File: src/rtl/pipe_mem_stage.sv
// MEM-stage data-access controller: drives the data-memory req/ack bus,
// stalls the pipeline until the access completes, and aligns load data.
module pipe_mem_stage #(
    parameter int unsigned MAX_WAIT = 15
) (
    input  logic        clk,
    input  logic        rst,
    input  logic        Mvalid,
    input  logic [3:0]  Mmemop,
    input  logic [31:0] Malu,
    input  logic [31:0] Mb,
    output logic [31:0] Mdm,
    output logic        mem_stall,
    output logic        addr_err,
    output logic        bus_err,
    output logic        dm_req,
    output logic        dm_we,
    output logic [3:0]  dm_be,
    output logic [31:0] dm_addr,
    output logic [31:0] dm_wdata,
    input  logic        dm_ack,
    input  logic [31:0] dm_rdata
);
    typedef enum logic [1:0] {IDLE, REQ, DONE} state_t;

    localparam logic [7:0] LAST = 8'(MAX_WAIT - 1);

    state_t      state_q, state_d;
    logic [7:0]  cnt_q, cnt_d;
    logic [3:0]  op_q, op_d;
    logic [1:0]  off_q, off_d;
    logic [31:0] rdata_q, rdata_d;
    logic        bus_err_q, bus_err_d;
    logic        req_q, req_d;
    logic        we_q, we_d;
    logic [3:0]  be_q, be_d;
    logic [31:0] addr_q, addr_d;
    logic [31:0] wdata_q, wdata_d;

    logic        is_b, is_h, is_w, is_st;
    logic        access, misal, go;
    logic [3:0]  be_n;
    logic [31:0] wdata_n;
    logic [7:0]  ld_byte;
    logic [15:0] ld_half;
    logic [31:0] ld_data;

    always_comb begin
        is_b  = 1'b0;
        is_h  = 1'b0;
        is_w  = 1'b0;
        is_st = 1'b0;
        case (Mmemop)
            4'd1, 4'd2: is_b = 1'b1;
            4'd3, 4'd4: is_h = 1'b1;
            4'd5:       is_w = 1'b1;
            4'd6: begin is_b = 1'b1; is_st = 1'b1; end
            4'd7: begin is_h = 1'b1; is_st = 1'b1; end
            4'd8: begin is_w = 1'b1; is_st = 1'b1; end
            default: ;
        endcase
    end

    assign access = Mvalid & (is_b | is_h | is_w);
    assign misal  = access & ((is_h & Malu[0]) | (is_w & (|Malu[1:0])));
    assign go     = access & ~misal;

    always_comb begin
        be_n    = 4'b1111;
        wdata_n = Mb;
        unique case (1'b1)
            is_b: begin
                be_n    = 4'b0001 << Malu[1:0];
                wdata_n = {4{Mb[7:0]}};
            end
            is_h: begin
                be_n    = Malu[1] ? 4'b1100 : 4'b0011;
                wdata_n = {2{Mb[15:0]}};
            end
            default: ;
        endcase
    end

    always_comb begin
        ld_byte = dm_rdata[7:0];
        case (off_q)
            2'd1:    ld_byte = dm_rdata[15:8];
            2'd2:    ld_byte = dm_rdata[23:16];
            2'd3:    ld_byte = dm_rdata[31:24];
            default: ld_byte = dm_rdata[7:0];
        endcase
        ld_half = off_q[1] ? dm_rdata[31:16] : dm_rdata[15:0];
        case (op_q)
            4'd1:    ld_data = {{24{ld_byte[7]}}, ld_byte};
            4'd2:    ld_data = {24'd0, ld_byte};
            4'd3:    ld_data = {{16{ld_half[15]}}, ld_half};
            4'd4:    ld_data = {16'd0, ld_half};
            4'd5:    ld_data = dm_rdata;
            default: ld_data = 32'd0;
        endcase
    end

    always_comb begin
        state_d   = state_q;
        cnt_d     = cnt_q;
        op_d      = op_q;
        off_d     = off_q;
        rdata_d   = rdata_q;
        bus_err_d = 1'b0;
        req_d     = req_q;
        we_d      = we_q;
        be_d      = be_q;
        addr_d    = addr_q;
        wdata_d   = wdata_q;
        unique case (state_q)
            IDLE: begin
                rdata_d = 32'd0;
                if (go) begin
                    state_d = REQ;
                    cnt_d   = 8'd0;
                    req_d   = 1'b1;
                    we_d    = is_st;
                    be_d    = be_n;
                    addr_d  = {Malu[31:2], 2'b00};
                    wdata_d = wdata_n;
                    op_d    = Mmemop;
                    off_d   = Malu[1:0];
                end
            end
            REQ: begin
                // ack beats a timeout landing in the same cycle
                if (dm_ack) begin
                    rdata_d = ld_data;
                    req_d   = 1'b0;
                    state_d = DONE;
                end else if (cnt_q == LAST) begin
                    rdata_d   = 32'd0;
                    req_d     = 1'b0;
                    bus_err_d = 1'b1;
                    state_d   = DONE;
                end else begin
                    cnt_d = cnt_q + 8'd1;
                end
            end
            DONE:    state_d = IDLE;
            default: state_d = IDLE;
        endcase
    end

    always_ff @(posedge clk or posedge rst) begin
        if (rst) begin
            state_q   <= IDLE;
            cnt_q     <= 8'd0;
            op_q      <= 4'd0;
            off_q     <= 2'd0;
            rdata_q   <= 32'd0;
            bus_err_q <= 1'b0;
            req_q     <= 1'b0;
            we_q      <= 1'b0;
            be_q      <= 4'd0;
            addr_q    <= 32'd0;
            wdata_q   <= 32'd0;
        end else begin
            state_q   <= state_d;
            cnt_q     <= cnt_d;
            op_q      <= op_d;
            off_q     <= off_d;
            rdata_q   <= rdata_d;
            bus_err_q <= bus_err_d;
            req_q     <= req_d;
            we_q      <= we_d;
            be_q      <= be_d;
            addr_q    <= addr_d;
            wdata_q   <= wdata_d;
        end
    end

    assign mem_stall = ~rst & (((state_q == IDLE) & go) | (state_q == REQ));
    assign addr_err  = misal;
    assign Mdm       = (state_q == DONE) ? rdata_q : 32'd0;
    assign bus_err   = bus_err_q;
    assign dm_req    = req_q;
    assign dm_we     = we_q;
    assign dm_be     = be_q;
    assign dm_addr   = addr_q;
    assign dm_wdata  = wdata_q;

endmodule

File: config.mk
export PLATFORM = asap7
export DESIGN_NAME = pipe_mem_stage
export DESIGN_NICKNAME = d
export VERILOG_FILES = /design/src/rtl/pipe_mem_stage.sv
export SDC_FILE = /design/constraint.sdc
export NUM_CORES = 1
export LEC_CHECK = 0
export BUFFER_PORTS_ARGS = -buffer_cell BUFx2_ASAP7_75t_R
export CAP_MARGIN = 20
export CELL_PAD_IN_SITES_DETAIL_PLACEMENT = 0
export CELL_PAD_IN_SITES_GLOBAL_PLACEMENT = 2
export CORE_MARGIN = 1
export CORE_UTILIZATION = 37
export CORNER = BC
export DETAILED_ROUTE_END_ITERATION = 16
export PLACE_DENSITY = 0.88
export SYNTH_ARGS = -nofsm -noshare
export SYNTH_HDL_FRONTEND = slang
export SYNTH_SLANG_ARGS = --single-unit
File: constraint.sdc
# times in ps, capacitances in fF
create_clock -name clk -period 1280 [get_ports clk]
set_input_delay 256 -clock clk [delete_from_list [all_inputs] [get_ports clk]]
set_output_delay 256 -clock clk [all_outputs]
set_load 0.5 [all_outputs]
==> flow_metrics.tcl, run 1 <==
set metrics [dict create \
    timing.rr.start "state_q[0]$_DFFE_PP0P_" \
    portBuffers 206 \
    placementRows 58 \
    hold_start "dm_wdata[27]$_DFFE_PP0P_" \
    finalSetupTns_ps 0 \
    gr-total-overflow 0 \
    rsz0062_at_grt "false" \
    die_x_um 17.92 \
    cts_tree "built" \
    cp_num_buf_inv 3 \
    peakVddDrop_mv 1.510 \
    finClkSkew_ps 3.843 \
    path_delay_family "buffers and inverters" \
    slowest_delay_ps 31 \
    p_sw_uw 192.5 \
    r2r_slack_ps 926 \
    cp.depth 7 \
    post_cts_resized 0 \
    avgSynthCellArea_um2 0.1357 \
    wirelength_um 2355 \
    ant_nets 0 \
    crit_arrival_ps 403 \
    area_growth_pct 27.22 \
    final_nets 1096 \
    start_util_pct 37.71 \
    drt_pass1_iterations 4 \
    vias 7459 \
    final_cells 1120 \
    critPathMaxFanout 9 \
    timing.final.crit_period_ps 658.8 \
    netlist_instances 691 \
    grt_pass1_wl_um 3633 \
    cts_sinks 117 \
    drv_cap 0 \
    post-cts-setup-buffer-count 0 \
    drc 0 \
    rr_worst_depth 5 \
    fmax_mhz 1518 \
    clockBufferDepth 2 \
    grt_max_degree 85 \
    slew_headroom_pct 29.09 \
    critPathRequiredTime_ps 1024 \
    diodes 0 \
    status "finished, final reports clean" \
    worst_pin_slew_ps 226.9 \
    min_path_type "reg -> reg" \
    end_kind "primary output" \
    power_frac_comb_pct 35.2 \
    hold_viol_final 0 \
    track_usage_pct 8.829 \
    yosysUniqueCellTypes 29 \
    first_global_vias 6904 \
    pwr-share-seq_pct 37.4 \
    ys.warnings.count 1 \
    netlist_area_um2 93.75 \
    swShare_pct 33.13 \
    clk_latency_ps 61 \
    utilization_pct 47.97 \
    maxSlewViolCount 0 \
    min_to "dm_wdata[27]$_DFFE_PP0P_" \
    htreeDepth 4 \
    place_congestion 0.5496 \
    worstPathCellList "BUFx2 -> INVx1 -> NOR2x1 -> AOI211x1 -> AND4x1 -> OA21x2 -> BUFx2" \
    die_h_um 17.92 \
    timing.rr.end "rdata_q[17]$_DFFE_PP0P_" \
    min_path_cells 1 \
    ios 209 \
    place_inst 1089 \
    drt-initial-drc-count 219 \
    start_kind "primary input" \
    hold-worst-slack_ps 39.24 \
    hpwl_um 1703 \
    path_class "in -> out" \
    core-area_um2 248.6 \
    clockPowerShare_pct 27.4 \
    internal-power_uw 388.6 \
    die_area_um2 321.0 \
    crit_slowest_cell "AOI211x1" \
    cts_buffers 17 \
    p_leak_uw 0.06127 \
    drt-vias-per-instance 6.660 \
    finalCritPeriodShare_pct 51.47 \
    ctsHoldBuffers 0 \
    setup_viol 0 \
    root_buffer "BUFx4" \
    drive_above_1_share_pct 39.54 \
    dpl_cell_area_um2 114.2 \
    synth.ff_latch_count 117 \
    synth-seq-area-share_pct 47.31 \
    final_cell_area_um2 119.3 \
    wire_per_inst_um 2.103 \
    clk_pin_slew_ps 11 \
    p_per_area_nw_per_um2 4873 \
    cp_common_cell "BUFx2" \
]
per-stage QoR:
step / worst slack (ps) / power, µW
6_report: 621.2 / 581.2
5_1_grt: 615.6 / 602.4
4_1_cts: 621.7 / 584.9
3_5_place_dp: 621.6 / 425.6
3_3_place_gp: 623.5 / 425.6
2_1_floorplan: 474.1 / 360.9
kinds of logic after synthesis:
kind of cell / count (synthesis) / synth area share, %
AOI/OAI and AO/OA: 217 / 26.45
xor gates and xnor gates: 1 / 0.1711
buffers and inverters: 193 / 10.65
DFF: 117 / 47.31
other: 2 / 0.09331
and+or+nand+nor: 161 / 15.32
routing by layer:
layer | up-vias | global-route usage, % | wire length, µm
M5 | 0 | 3.624 | 142
M1 | 2790 | - | -
M4 | 134 | 3.190 | 235
M2 | 4069 | 21.38 | 933
M3 | 466 | 15.65 | 1043
M6 | 0 | 0 | 0
M7 | - | 0 | 0
synthesized netlist by cell type:
| cell type | n | area, µm² |
|---|---|---|
| AOI22x1 | 8 | 1.166 |
| BUFx2 | 31 | 2.260 |
| OA211x2 | 31 | 3.616 |
| NAND3x1 | 1 | 0.1604 |
| AO221x1 | 25 | 3.645 |
| BUFx3 | 9 | 0.7873 |
| OR4x1 | 3 | 0.3062 |
| NAND2x1 | 20 | 1.750 |
| AND2x2 | 28 | 2.449 |
| TIEHIx1 | 1 | 0.04374 |
| OR3x1 | 4 | 0.3499 |
| OR2x2 | 41 | 3.587 |
| BUFx6f | 1 | 0.1458 |
| DFFASRHQNx1 | 117 | 44.35 |
| AOI21x1 | 31 | 3.616 |
| AO22x1 | 17 | 2.231 |
| AOI211x1 | 1 | 0.1750 |
| OAI21x1 | 3 | 0.3499 |
| BUFx4f | 2 | 0.2333 |
| AO21x1 | 38 | 3.324 |
| OA31x2 | 1 | 0.2187 |
| OA21x2 | 53 | 5.409 |
| XNOR2x2 | 1 | 0.1604 |
| TIELOx1 | 1 | 0.04374 |
| AND4x1 | 11 | 1.123 |
| NOR2x1 | 9 | 0.7873 |
| AND3x1 | 44 | 3.849 |
| INVx1 | 150 | 6.561 |
| AO32x1 | 9 | 1.050 |
power by group through the flow:
stage	clock network (µW)	logic [µW]	registers (µW)
final	159	205	217
after global routing	166	217	220
after CTS	161	207	218
after detailed placement	0	206	220
after global placement	0	206	220
after floorplan	0	150	211
registers in the layout, indices dropped and copies added, names as in the netlist, 2 cells and up:
register	flops
dm_be	4
cnt_q	8
rdata_q	32
dm_addr	30
op_q	4
state_q	2
dm_wdata	32
off_q	2
placed cells by master, fill, tap and decap left out, types with 3 or more instances in the layout:
cell type and instances:
OR2x2 41, AND4x1 11, BUFx2 206, AO221x1 25, INVx5 3, AO21x1 38
AO32x1 9, DFFASRHQNx1 117, OAI21x1 3, OA21x2 53, NAND2x1 20, NOR2x1 9
INVx3 5, OR3x1 4, AOI22x1 8, BUFx10 16, AND3x1 43, AND2x2 28
OR4x1 3, AOI21x1 31, OA211x2 31, INVx1 149, TIEHIx1 117, AO22x1 17
layout make-up:
cell class	count	area, µm²
Inverter	150	6.576
Clock inverter	10	0.8456
Tap cell	116	3.383
Multi-Input combinational cell	379	39.47
Clock buffer	21	4.184
Timing Repair Buffer	208	15.25
Fill cell	1479	129.4
Tie cell	119	5.205
Sequential cell	117	44.35
how the worst max path moves through the flow:
stage	startpoint	endpoint	slack [ps]
floorplan	rst	mem_stall	474
global placement	Mmemop[3]	mem_stall	624
detailed placement	Mmemop[3]	mem_stall	622
CTS	Mmemop[3]	mem_stall	622
global route	Mmemop[3]	mem_stall	616
finish	Mmemop[3]	mem_stall	621
(Power assumes the default switching activity.)
==> inputs of run 2 (changes only) <==
- CORE_UTILIZATION: 37 -> 34
- PLACE_DENSITY: 0.88 -> 0.82
- clock period: 1280 -> 640 ps (I/O delays scaled with it)
==> flow_metrics.tcl, run 2 (synthesized netlist as in run 1, its figures left out) <==
set metrics [dict create \
    drive_above_1_share_pct 39.66 \
    r2r_slack_ps 284 \
    maxSlewViolCount 0 \
    final_nets 1097 \
    finClkSkew_ps 4.087 \
    hold_viol_final 0 \
    slowest_delay_ps 114 \
    wirelength_um 2383 \
    diodes 0 \
    place_inst 1096 \
    wire_per_inst_um 2.113 \
    worstPathCellList "INVx1 -> AND2x2 -> OA21x2 -> BUFx2" \
    final_common_cell "BUFx2" \
    status "finished, final reports clean" \
    post_cts_resized 0 \
    drv_cap 0 \
    cts_tree "built" \
    start_kind "flip-flop" \
    fmax_mhz 2398 \
    cts_sinks 117 \
    cts_buffers 17 \
    final_cell_mix "BUFx2 (206), INVx1 (149), DFFASRHQNx1 (117), TIEHIx1 (117), OA21x2 (53)" \
    setup_viol 0 \
    gr-total-overflow 0 \
    rr_worst_depth 5 \
    critPathRequiredTime_ps 512 \
    hpwl_um 1736 \
    worst_pin_slew_ps 226.9 \
    p_leak_uw 0.06147 \
    die_area_um2 346.1 \
    area_growth_pct 27.59 \
    drt_pass1_iterations 6 \
    path_class "reg -> out" \
    min_path_type "reg -> reg" \
    peakVddDrop_mv 3.178 \
    start_util_pct 34.34 \
    track_usage_pct 8.293 \
    post-cts-setup-buffer-count 0 \
    first_global_vias 6869 \
    ant_nets 0 \
    drt-vias-per-instance 6.534 \
    timing.rr.start "state_q[0]$_DFFE_PP0P_" \
    htreeDepth 4 \
    rsz0062_at_grt "false" \
    clockBufferDepth 2 \
    drt-initial-drc-count 213 \
    slew_headroom_pct 29.09 \
    drc 0 \
    critPathMaxFanout 34 \
    portBuffers 206 \
    finalSetupTns_ps 0 \
    finalCritPeriodShare_pct 65.17 \
    vias 7370 \
    final_cells 1128 \
    clk_pin_slew_ps 12 \
    placementRows 61 \
    die_h_um 18.61 \
    root_buffer "BUFx4" \
    timing.final.crit_period_ps 417.1 \
    core-area_um2 273.0 \
    grt_max_degree 77 \
    grt_pass1_wl_um 3606 \
    end_kind "primary output" \
    hold-worst-slack_ps 39.33 \
    hold_start "dm_be[2]$_DFFE_PP0P_" \
    min_to "dm_be[2]$_DFFE_PP0P_" \
    crit_arrival_ps 289 \
    place_congestion 0.5787 \
    die_x_um 18.61 \
    ctsHoldBuffers 0 \
    clk_latency_ps 62 \
    timing.rr.end "rdata_q[18]$_DFFE_PP0P_" \
    ios 209 \
    crit_slowest_cell "DFFASRHQNx1" \
    min_path_cells 1 \
    p_per_area_nw_per_um2 9795 \
]
run 2: cell types whose count changed in the layout (fill, tap and decap cells not counted):
cell,change
BUFx12,+1
BUFx3,+2
BUFx6f,-1
BUFx8,-2
INVx2,-1
INVx3,-3
INVx4,+5
INVx5,+1
run 2: per-layer routing:
metal  wire (µm)  share of wire (%)  global-route usage (%)
M7             0                  0                       0
M3          1074                 45                   15.44
M5           131                5.5                   3.347
M4           210                8.8                   2.900
M2           966                 41                   19.42
M6             1              0.042                       0
run 2: worst max-delay path: cells and delay by family, from the launching register on:
| family | cells | cell delay [ps] |
|---|---|---|
| flip-flops | 1 | 114 |
| buffers and inverters | 2 | 49 |
| AND/OR/NAND/NOR | 1 | 39 |
| AO/OA/AOI/OAI | 1 | 23 |
run 2: how the worst max path moves through the flow:
stage / startpoint / end / slack (ps) / cells after the start
after global routing: state_q[0]$_DFFE_PP0P_ / mem_stall / 208 / 4
after detailed placement: Mmemop[1] / dm_wdata[23]$_DFFE_PP0P_ / 225 / 7
final: state_q[0]$_DFFE_PP0P_ / mem_stall / 223 / 4
after CTS: state_q[0]$_DFFE_PP0P_ / mem_stall / 220 / 4
after global placement: Mmemop[1] / dm_wdata[19]$_DFFE_PP0P_ / 227 / 7
after floorplan: rst / mem_stall / 90 / 2
run 2: report_power, final:
group | leakage [µW] | total [µW] | internal [µW] | switching [µW]
clock network | 0.00472 | 325 | 190 | 134
logic | 0.0433 | 411 | 222 | 189
registers | 0.0134 | 436 | 365 | 70.4
total | 0.0615 | 1170 | 778 | 394
run 2: area by class of cell:
type	count	area, µm²
Multi-Input combinational cell	379	39.47
Fill cell	1497	153.4
Clock buffer	20	4.068
Tie cell	119	5.205
Inverter	150	6.590
Clock inverter	12	1.094
Tap cell	122	3.558
Timing Repair Buffer	209	15.28
Sequential cell	117	44.35
run 2: per-stage QoR:
| step | area, µm² | worst slack [ps] | util (%) | total power (µW) |
|---|---|---|---|---|
| global placement | 114.5 | 226.7 | 41.92 | 854.8 |
| CTS | 119.6 | 220.4 | 43.81 | 1181 |
| floorplan | 98.87 | 90.12 | - | 721.8 |
| finish | 119.6 | 222.9 | 43.81 | 1172 |
| global route | 119.6 | 208.4 | 43.81 | 1216 |
| detailed placement | 114.5 | 225.3 | 41.92 | 854.6 |
==> inputs of run 3 (changes only) <==
- clock period: 640 -> 430 ps (I/O delays scaled with it)
==> flow_metrics.tcl, run 3 (synthesized netlist as in run 1, its figures left out) <==
set metrics [dict create \
    drc 0 \
    area_growth_pct 27.71 \
    ctsHoldBuffers 0 \
    swShare_pct 33.58 \
    pwr-share-seq_pct 37.4 \
    ant_nets 0 \
    clockPowerShare_pct 26.5 \
    gr-total-overflow 0 \
    fmax_mhz 2916 \
    slowest_delay_ps 76 \
    start_util_pct 34.34 \
    vias 7512 \
    clk_pin_slew_ps 13 \
    end_kind "primary output" \
    wire_per_inst_um 2.122 \
    min_path_type "reg -> reg" \
    pre_cts_slack_ps 91.64 \
    diodes 0 \
    setup_ws_ps 87.08 \
    first_global_vias 6755 \
    cts_tree "built" \
    hpwl_um 1782 \
    final_nets 1102 \
    post-cts-setup-buffer-count 0 \
    worstPathCellList "INVx1 -> AND3x1 -> BUFx2" \
    finalCritPeriodShare_pct 79.75 \
    p_per_area_nw_per_um2 14290 \
    timing.final.crit_period_ps 342.9 \
    core-area_um2 273.0 \
    cts_sinks 117 \
    clk_latency_ps 61 \
    start_kind "flip-flop" \
    slew_headroom_pct 43.91 \
    finalSetupTns_ps 0 \
    cts_buffers 17 \
    finClkSkew_ps 3.677 \
    drive_above_1_share_pct 39.90 \
    drt-vias-per-instance 6.636 \
    ios 209 \
    wirelength_um 2402 \
    placementRows 61 \
    clockBufferDepth 2 \
    setup_viol 0 \
    p_sw_uw 574.3 \
    die_area_um2 346.1 \
    p_leak_uw 0.06159 \
    crit_slowest_cell "INVx1" \
    drt-initial-drc-count 171 \
    dpl_cell_area_um2 114.9 \
    drv_cap 0 \
    worst_pin_slew_ps 179.5 \
    finalPower_uw 1710 \
    critPathMaxFanout 33 \
    track_usage_pct 8.346 \
    die_h_um 18.61 \
    drt_pass1_iterations 4 \
    final_cell_area_um2 119.7 \
    final_common_cell "BUFx2" \
    portBuffers 206 \
    htreeDepth 4 \
    rsz0062_at_grt "false" \
    die_x_um 18.61 \
    crit_arrival_ps 257 \
    critPathRequiredTime_ps 344 \
    status "finished, final reports clean" \
    path_class "reg -> out" \
    peakVddDrop_mv 4.154 \
    hold_viol_final 0 \
    maxSlewViolCount 0 \
    place_congestion 0.5685 \
    utilization_pct 43.85 \
    root_buffer "BUFx4" \
    internal-power_uw 1136 \
    post_cts_resized 0 \
    grt_pass1_wl_um 3628 \
    power_frac_comb_pct 36.1 \
    grt_max_degree 67 \
    final_cell_mix "BUFx2 (207), INVx1 (149), DFFASRHQNx1 (117), TIEHIx1 (117), OA21x2 (53)" \
]
run 3: cell types whose count changed in the layout (fill, tap and decap cells not counted), sizes merged:
cell  previous run  this run
BUF            229       234
INV            162       161
run 3: layout make-up:
type / count / area (µm²)
Clock buffer: 20 / 3.849
Sequential cell: 117 / 44.35
Timing Repair Buffer: 214 / 15.78
Inverter: 150 / 6.590
Clock inverter: 11 / 0.9331
Tap cell: 122 / 3.558
Fill cell: 1570 / 153.3
Tie cell: 119 / 5.205
Multi-Input combinational cell: 379 / 39.47
run 3: routing by layer:
layer / track usage [%] / routed length (µm) / vias to the layer above
M7: 0 / 0 / -
M6: 0 / 0 / 0
M5: 3.382 / 145 / 0
M4: 2.809 / 217 / 135
M3: 14.94 / 1067 / 450
M2: 20.38 / 972 / 4125
M1: - / - / 2802
run 3: through the flow:
step,std cells,hold WS (ps)
after floorplan,808,38.04
after global placement,1101,39.20
after CTS,1132,39.40
final,1132,39.38
after detailed placement,1101,39.28
after global routing,1132,37.69
run 3: power groups by stage:
stage | Sequential, µW | Clock, µW | Combinational (µW)
floorplan | 625 | 0 | 447
global placement | 648 | 0 | 623
detailed placement | 648 | 0 | 624
CTS | 641 | 459 | 626
global route | 648 | 472 | 655
finish | 640 | 453 | 618
run 3: final timing paths:
check	slack (ps)	end	cells after the start	from
setup reg to reg	153	rdata_q[17]$_DFFE_PP0P_	5	op_q[1]$_DFFE_PP0P_
min in group asynchronous	58	dm_addr[7]$_DFFE_PP0P_	3	rst
max in group asynchronous	247	dm_wdata[0]$_DFFE_PP0P_	4	rst
hold / removal	39	dm_wdata[18]$_DFFE_PP0P_	1	dm_wdata[18]$_DFFE_PP0P_
hold reg to reg	39	dm_wdata[18]$_DFFE_PP0P_	1	dm_wdata[18]$_DFFE_PP0P_
setup / recovery	87	Mdm[30]	3	state_q[1]$_DFFE_PP0P_
run 3: worst max-delay path: cells and delay by family (launching register included):
kind | cells | cell delay [ps]
buf+inv | 2 | 89
flops | 1 | 56
simple gates | 1 | 32
